==> src/rtl/mem_access_unit.sv <==
`default_nettype none
// +----------------------------------------------------------------------------+
// | Module   : mem_access_unit                                                 |
// | Purpose  : MEM-stage load/store engine with req/ack bus and fault reporting |
// | Revision : 1.0                                                              |
// +----------------------------------------------------------------------------+
module mem_access_unit #(
  parameter int TIMEOUT = 16
) (
  input  logic        clk,
  input  logic        rst,
  input  logic        MemReadEn,
  input  logic        MemWriteEn,
  input  logic [1:0]  MemType,
  input  logic [31:0] addr,
  input  logic [31:0] wdata,
  input  logic        flush,
  output logic        mem_req,
  output logic        mem_we,
  output logic [31:0] mem_addr,
  output logic [3:0]  mem_be,
  output logic [31:0] mem_wdata,
  input  logic [31:0] mem_rdata,
  input  logic        mem_ack,
  output logic [31:0] ld_data,
  output logic        ld_valid,
  output logic        stall,
  output logic        exc_flag,
  output logic [1:0]  exc_cause
);

  localparam int CW = $clog2(TIMEOUT + 1);

  typedef enum logic [1:0] {
    S_IDLE = 2'd0,
    S_BUSY = 2'd1,
    S_RESP = 2'd2
  } state_t;

  state_t        r_state;
  logic          r_kill;
  logic [CW-1:0] r_tcnt;
  logic [1:0]    r_size;
  logic [1:0]    r_off;

  logic          w_access;
  logic          w_illegal;
  logic          w_misal;
  logic          w_tmo;
  logic          w_kill_now;
  logic [3:0]    w_be;
  logic [31:0]   w_wdata;
  logic [7:0]    w_byte;
  logic [15:0]   w_half;
  logic [31:0]   w_ld_ext;

  assign w_access   = (MemReadEn | MemWriteEn) & ~flush;
  assign w_illegal  = (MemType == 2'd3) | (MemReadEn & MemWriteEn);
  assign w_misal    = ((MemType == 2'd1) & addr[0]) |
                      ((MemType == 2'd2) & (addr[1:0] != 2'b00));
  assign w_tmo      = (r_tcnt == CW'(TIMEOUT - 1));
  assign w_kill_now = r_kill | flush;

  assign stall = (r_state == S_BUSY) | ((r_state == S_IDLE) & w_access);

  always_comb begin
    w_be    = 4'b1111;
    w_wdata = wdata;
    case (MemType)
      2'd0: begin
        w_be    = 4'b0001 << addr[1:0];
        w_wdata = {4{wdata[7:0]}};
      end
      2'd1: begin
        w_be    = 4'b0011 << addr[1:0];
        w_wdata = {2{wdata[15:0]}};
      end
      default: begin
        w_be    = 4'b1111;
        w_wdata = wdata;
      end
    endcase
  end

  // Lane select uses the offset latched at request time, not the live addr.
  always_comb begin
    case (r_off)
      2'd0:    w_byte = mem_rdata[7:0];
      2'd1:    w_byte = mem_rdata[15:8];
      2'd2:    w_byte = mem_rdata[23:16];
      default: w_byte = mem_rdata[31:24];
    endcase
    w_half = r_off[1] ? mem_rdata[31:16] : mem_rdata[15:0];
    case (r_size)
      2'd0:    w_ld_ext = {{24{w_byte[7]}}, w_byte};
      2'd1:    w_ld_ext = {{16{w_half[15]}}, w_half};
      default: w_ld_ext = mem_rdata;
    endcase
  end

  always_ff @(posedge clk) begin
    if (rst) begin
      r_state   <= S_IDLE;
      r_kill    <= 1'b0;
      r_tcnt    <= '0;
      r_size    <= 2'd0;
      r_off     <= 2'd0;
      mem_req   <= 1'b0;
      mem_we    <= 1'b0;
      mem_addr  <= 32'd0;
      mem_be    <= 4'd0;
      mem_wdata <= 32'd0;
      ld_data   <= 32'd0;
      ld_valid  <= 1'b0;
      exc_flag  <= 1'b0;
      exc_cause <= 2'd0;
    end else begin
      ld_valid <= 1'b0;
      exc_flag <= 1'b0;
      case (r_state)
        S_IDLE: begin
          if (w_access) begin
            if (w_illegal) begin
              exc_cause <= 2'b11;
              exc_flag  <= 1'b1;
              r_state   <= S_RESP;
            end else if (w_misal) begin
              exc_cause <= 2'b01;
              exc_flag  <= 1'b1;
              r_state   <= S_RESP;
            end else begin
              mem_req   <= 1'b1;
              mem_we    <= MemWriteEn;
              mem_addr  <= {addr[31:2], 2'b00};
              mem_be    <= w_be;
              mem_wdata <= w_wdata;
              r_size    <= MemType;
              r_off     <= addr[1:0];
              r_tcnt    <= '0;
              r_kill    <= 1'b0;
              r_state   <= S_BUSY;
            end
          end
        end
        S_BUSY: begin
          if (mem_ack) begin
            mem_req <= 1'b0;
            r_kill  <= 1'b0;
            if (w_kill_now) begin
              r_state <= S_IDLE;
            end else begin
              r_state <= S_RESP;
              if (!mem_we) begin
                ld_data  <= w_ld_ext;
                ld_valid <= 1'b1;
              end
            end
          end else if (w_tmo) begin
            mem_req <= 1'b0;
            r_kill  <= 1'b0;
            if (w_kill_now) begin
              r_state <= S_IDLE;
            end else begin
              r_state   <= S_RESP;
              exc_flag  <= 1'b1;
              exc_cause <= 2'b10;
              ld_data   <= 32'd0;
            end
          end else begin
            r_tcnt <= r_tcnt + CW'(1);
            if (flush) begin
              r_kill <= 1'b1;
            end
          end
        end
        S_RESP: begin
          r_state <= S_IDLE;
        end
        default: begin
          r_state <= S_IDLE;
        end
      endcase
    end
  end

endmodule
`default_nettype wire

==> config.mk <==
export PLATFORM = ihp-sg13g2
export DESIGN_NAME = mem_access_unit
export DESIGN_NICKNAME = d
export VERILOG_FILES = /design/src/rtl/mem_access_unit.sv
export SDC_FILE = /design/constraint.sdc
export NUM_CORES = 1
export LEC_CHECK = 0
export ABC_AREA = 1
export BUFFER_PORTS_ARGS = -buffer_cell sg13g2_buf_4
export CAP_MARGIN = 20
export CORE_ASPECT_RATIO = 1.5
export CORE_MARGIN = 35
export CORE_UTILIZATION = 52
export CTS_CLUSTER_SIZE = 4
export DETAILED_ROUTE_END_ITERATION = 10
export PLACE_DENSITY_LB_ADDON = 0.2
export SYNTH_ARGS = -nofsm -noshare
export SYNTH_HDL_FRONTEND = slang
export SYNTH_SLANG_ARGS = --single-unit
==> constraint.sdc <==
create_clock -name clk -period 1.3 [get_ports clk]
set_input_delay 0.195 -clock clk [delete_from_list [all_inputs] [get_ports clk]]
set_output_delay 0.195 -clock clk [all_outputs]
set_load 0.01 [all_outputs]
==> results.sh <==
export IMPL_power_switching_uw=2190
export IMPL_critical_path_max_fanout=8
export IMPL_synthToLayoutAreaGrowth_pct=56.6
export IMPL_yosysTopAreaCell="dfrbpq_1"
export IMPL_syn_area_mm2=0.0110
export IMPL_hold_violations=0
export IMPL_die_area_mm2=0.0469
export IMPL_violations="fanout limit"
export IMPL_synth_warnings=1
export IMPL_holdPathEnd="mem_wdata[5]"
export IMPL_finalWirelength_um=34800
export IMPL_avgSynthCellArea_um2=15.5
export IMPL_hpwlAfterDp_um=25500
export IMPL_placement_rows=46
export IMPL_dp_cells=1079
export IMPL_path_class="in -> reg"
export IMPL_cts_tree="built"
export IMPL_power_frac_seq_pct=44.8
export IMPL_clkSinkCount=116
export IMPL_coreArea_mm2=0.0206
export IMPL_endpoint_kind="register"
export IMPL_die_x_um=189
export IMPL_drtIter0Drc=496
export IMPL_critPathArrivalTime_ns=1.48
export IMPL_hp_class="in -> reg"
export IMPL_dieHeight_um=248
export IMPL_grt_pass1_vias=6452
export IMPL_cts_inserted_buffers=49
export IMPL_io_pins=211
export IMPL_status="finished, violations left"
export IMPL_via_count=6544
export IMPL_fin_cells=1182
export IMPL_regArea_mm2=0.00569
export IMPL_ys_flop_type="dfrbpq_1"
export IMPL_place_area_mm2=0.0150
export IMPL_p_int_uw=9350
export IMPL_clockBufferDepth=3
export IMPL_wire_per_inst_um=29.4
export IMPL_r2r_start="r_off[1]"
export IMPL_required_ns=1.53
export IMPL_yosysMostFrequentCell="dfrbpq_1"
export IMPL_final_cell_area_mm2=0.0173
export IMPL_rr_endpoint="ld_data[26]"
export IMPL_synthCells=712
export IMPL_postLayoutCoreUtil_pct=83.8
export IMPL_fanout_violations=1
export IMPL_drc_errors=0
export IMPL_power_density_mw_per_mm2=669
export IMPL_antenna_cells=0
export IMPL_grt_max_degree=17
export IMPL_drt_pass1_iterations=5
export IMPL_nFillCells=739
export IMPL_clk_latency_ns=0.38
export IMPL_start_util_pct=53.5
export IMPL_finalCritPeriodShare_pct=96.6
export IMPL_power_uw=11500
export IMPL_synthTopCellsByArea="dfrbpq_1, a21oi_1, o21ai_1"
export IMPL_grt_first_pass_wirelength_um=50200
export IMPL_drive_gt1_share_pct=28.7
export IMPL_antenna_found_initial=0
export IMPL_finalCriticalPeriod_ns=1.26
export IMPL_synth_top_area_share_pct=51.5
export IMPL_setup_viol=0
export IMPL_synthTopCellsByCount="dfrbpq_1, a21oi_1, o21ai_1"
export IMPL_antenna_left=0
export IMPL_ys_seq_elements=116
export IMPL_fin_nets=1276
export IMPL_fmax_mhz=796
export IMPL_cts_reportedPaths_clkPinSlew_ns=0.03
export IMPL_cts_max_level=5
export IMPL_combPwrFrac_pct=10.5
export IMPL_cap_violations=0
export IMPL_portBuffers=208
export IMPL_p_leak_uw=0.388
export IMPL_slew_limit_headroom_pct=91.0
export IMPL_setup_tns_ns=0
export IMPL_tapCellCount=0
export IMPL_grt_usage_pct=9.72
export IMPL_ys_types=31
export IMPL_slew_violations=0
export IMPL_hp_start="wdata[5]"
export IMPL_reg2reg_depth=8
export IMPL_cts_root_buf="buf_8"
export IMPL_irDropWorstVdd_v=0.0100
export IMPL_viasPerCell=5.54
export IMPL_rrSetupSlack_ns=0.12
export IMPL_fin_skew_ns=0.0279
export IMPL_synth_seq_area_share_pct=51.5
export IMPL_overflow=0
export IMPL_tightest_slew_ns=0.225
export IMPL_multi_input_area_mm2=0.00417
export IMPL_switching_share_pct=19.0
export IMPL_gp_congestion=0.596
export IMPL_critPathLaunchType="input pin"
export IMPL_clkPwrFrac_pct=44.8
export IMPL_whs_path_depth=3
## power groups by stage
stage,clock [uW],combinational (uW),sequential (uW)
3_3_place_gp,0,1060,5190
4_1_cts,5160,1160,5160
6_report,5170,1210,5170
5_1_grt,5410,1310,5180
2_1_floorplan,0,500,5210
3_5_place_dp,0,1080,5200
## metal layers
| metal | vias up | track usage, % | wire length [um] |
|---|---|---|---|
| Metal5 | - | 0 | 3 |
| Metal4 | 2 | 0.519 | 1830 |
| Metal3 | 272 | 13.9 | 14300 |
| Metal2 | 2997 | 25.7 | 18700 |
| Metal1 | 3273 | - | - |
## through the flow
| stage | worst slack [ns] | hold slack (ns) |
|---|---|---|
| after global routing | -0.0109 | 0.0186 |
| after CTS | 0.0274 | 0.00653 |
| after floorplan | 0.212 | 0.288 |
| after global placement | 0.0824 | 0.279 |
| final | 0.0439 | 0.0197 |
| after detailed placement | 0.0430 | 0.284 |
## kinds of logic after synthesis
logic type             share of synthesized area (%)
AND/OR/NAND/NOR                                 18.6
AO/OA/AOI/OAI                                   18.6
other                                          0.132
buffers and inverters                           10.6
flip-flops                                      51.5
multiplexers                                   0.494
## placed cells by master (no fill, tap or decap), drive strengths merged
| cell | netlist | layout |
|---|---|---|
| a21oi | 104 | 104 |
| a221oi | 8 | 8 |
| a22oi | 5 | 5 |
| and2 | 2 | 2 |
| buf | 52 | 356 |
| dfrbpq | 116 | 116 |
| dlygate4sd3 | 0 | 38 |
| inv | 81 | 93 |
| mux2 | 3 | 3 |
| nand2 | 123 | 123 |
| nand2b | 10 | 10 |
| nand3 | 53 | 53 |
| nand3b | 1 | 1 |
| nand4 | 1 | 1 |
| nor2 | 32 | 32 |
| nor2b | 10 | 10 |
| nor3 | 5 | 5 |
| nor4 | 1 | 1 |
| o21ai | 103 | 103 |
| tiehi | 1 | 116 |
| tielo | 1 | 2 |
## what timing repair did
action,CTS,global route
hold buffers,35,3
setup endpoints to repair,0,53
hold endpoints to repair,36,3
setup buffers,0,4
resized for setup,0,16
## registers in the layout (all words and copies together), names as in the netlist, 2 cells and up
name	flops
ld_data	32
mem_wdata	32
mem_addr	30
r_tcnt	5
mem_be	4
exc_cause	2
r_off	2
r_size	2
r_state	2
## worst max-delay path by stage
stage,from,endpoint,slack [ns],cells past startpoint
2_1_floorplan,MemType[0],mem_wdata[29],0.21,11
3_3_place_gp,MemType[1],mem_be[0],0.08,11
3_5_place_dp,MemType[1],mem_wdata[20],0.04,12
4_1_cts,r_state[1],stall,0.03,5
5_1_grt,r_state[1],r_tcnt[1],-0.01,7
6_report,addr[0],mem_addr[14],0.04,11
## cell type report
cell class                      count  area share [%]
Sequential cell                   116            32.9
Multi-Input combinational cell    461            24.1
Clock inverter                     12           0.378
Tie cell                          118            4.96
Clock buffer                       49            8.71
Timing Repair Buffer              345            26.2
Inverter                           81            2.72
## critical path: stages
cell and delay, ns:
dlygate4sd3_1 0.37, buf_4 0.09, nor2_1 0.08, nand2b_1 0.09, nand2_1 0.07, nor2b_2 0.08, buf_8 0.11, buf_8 0.08
buf_2 0.11, o21ai_1 0.07, a21oi_1 0.14
No activity file was read; power rests on OpenSTA's default activity.
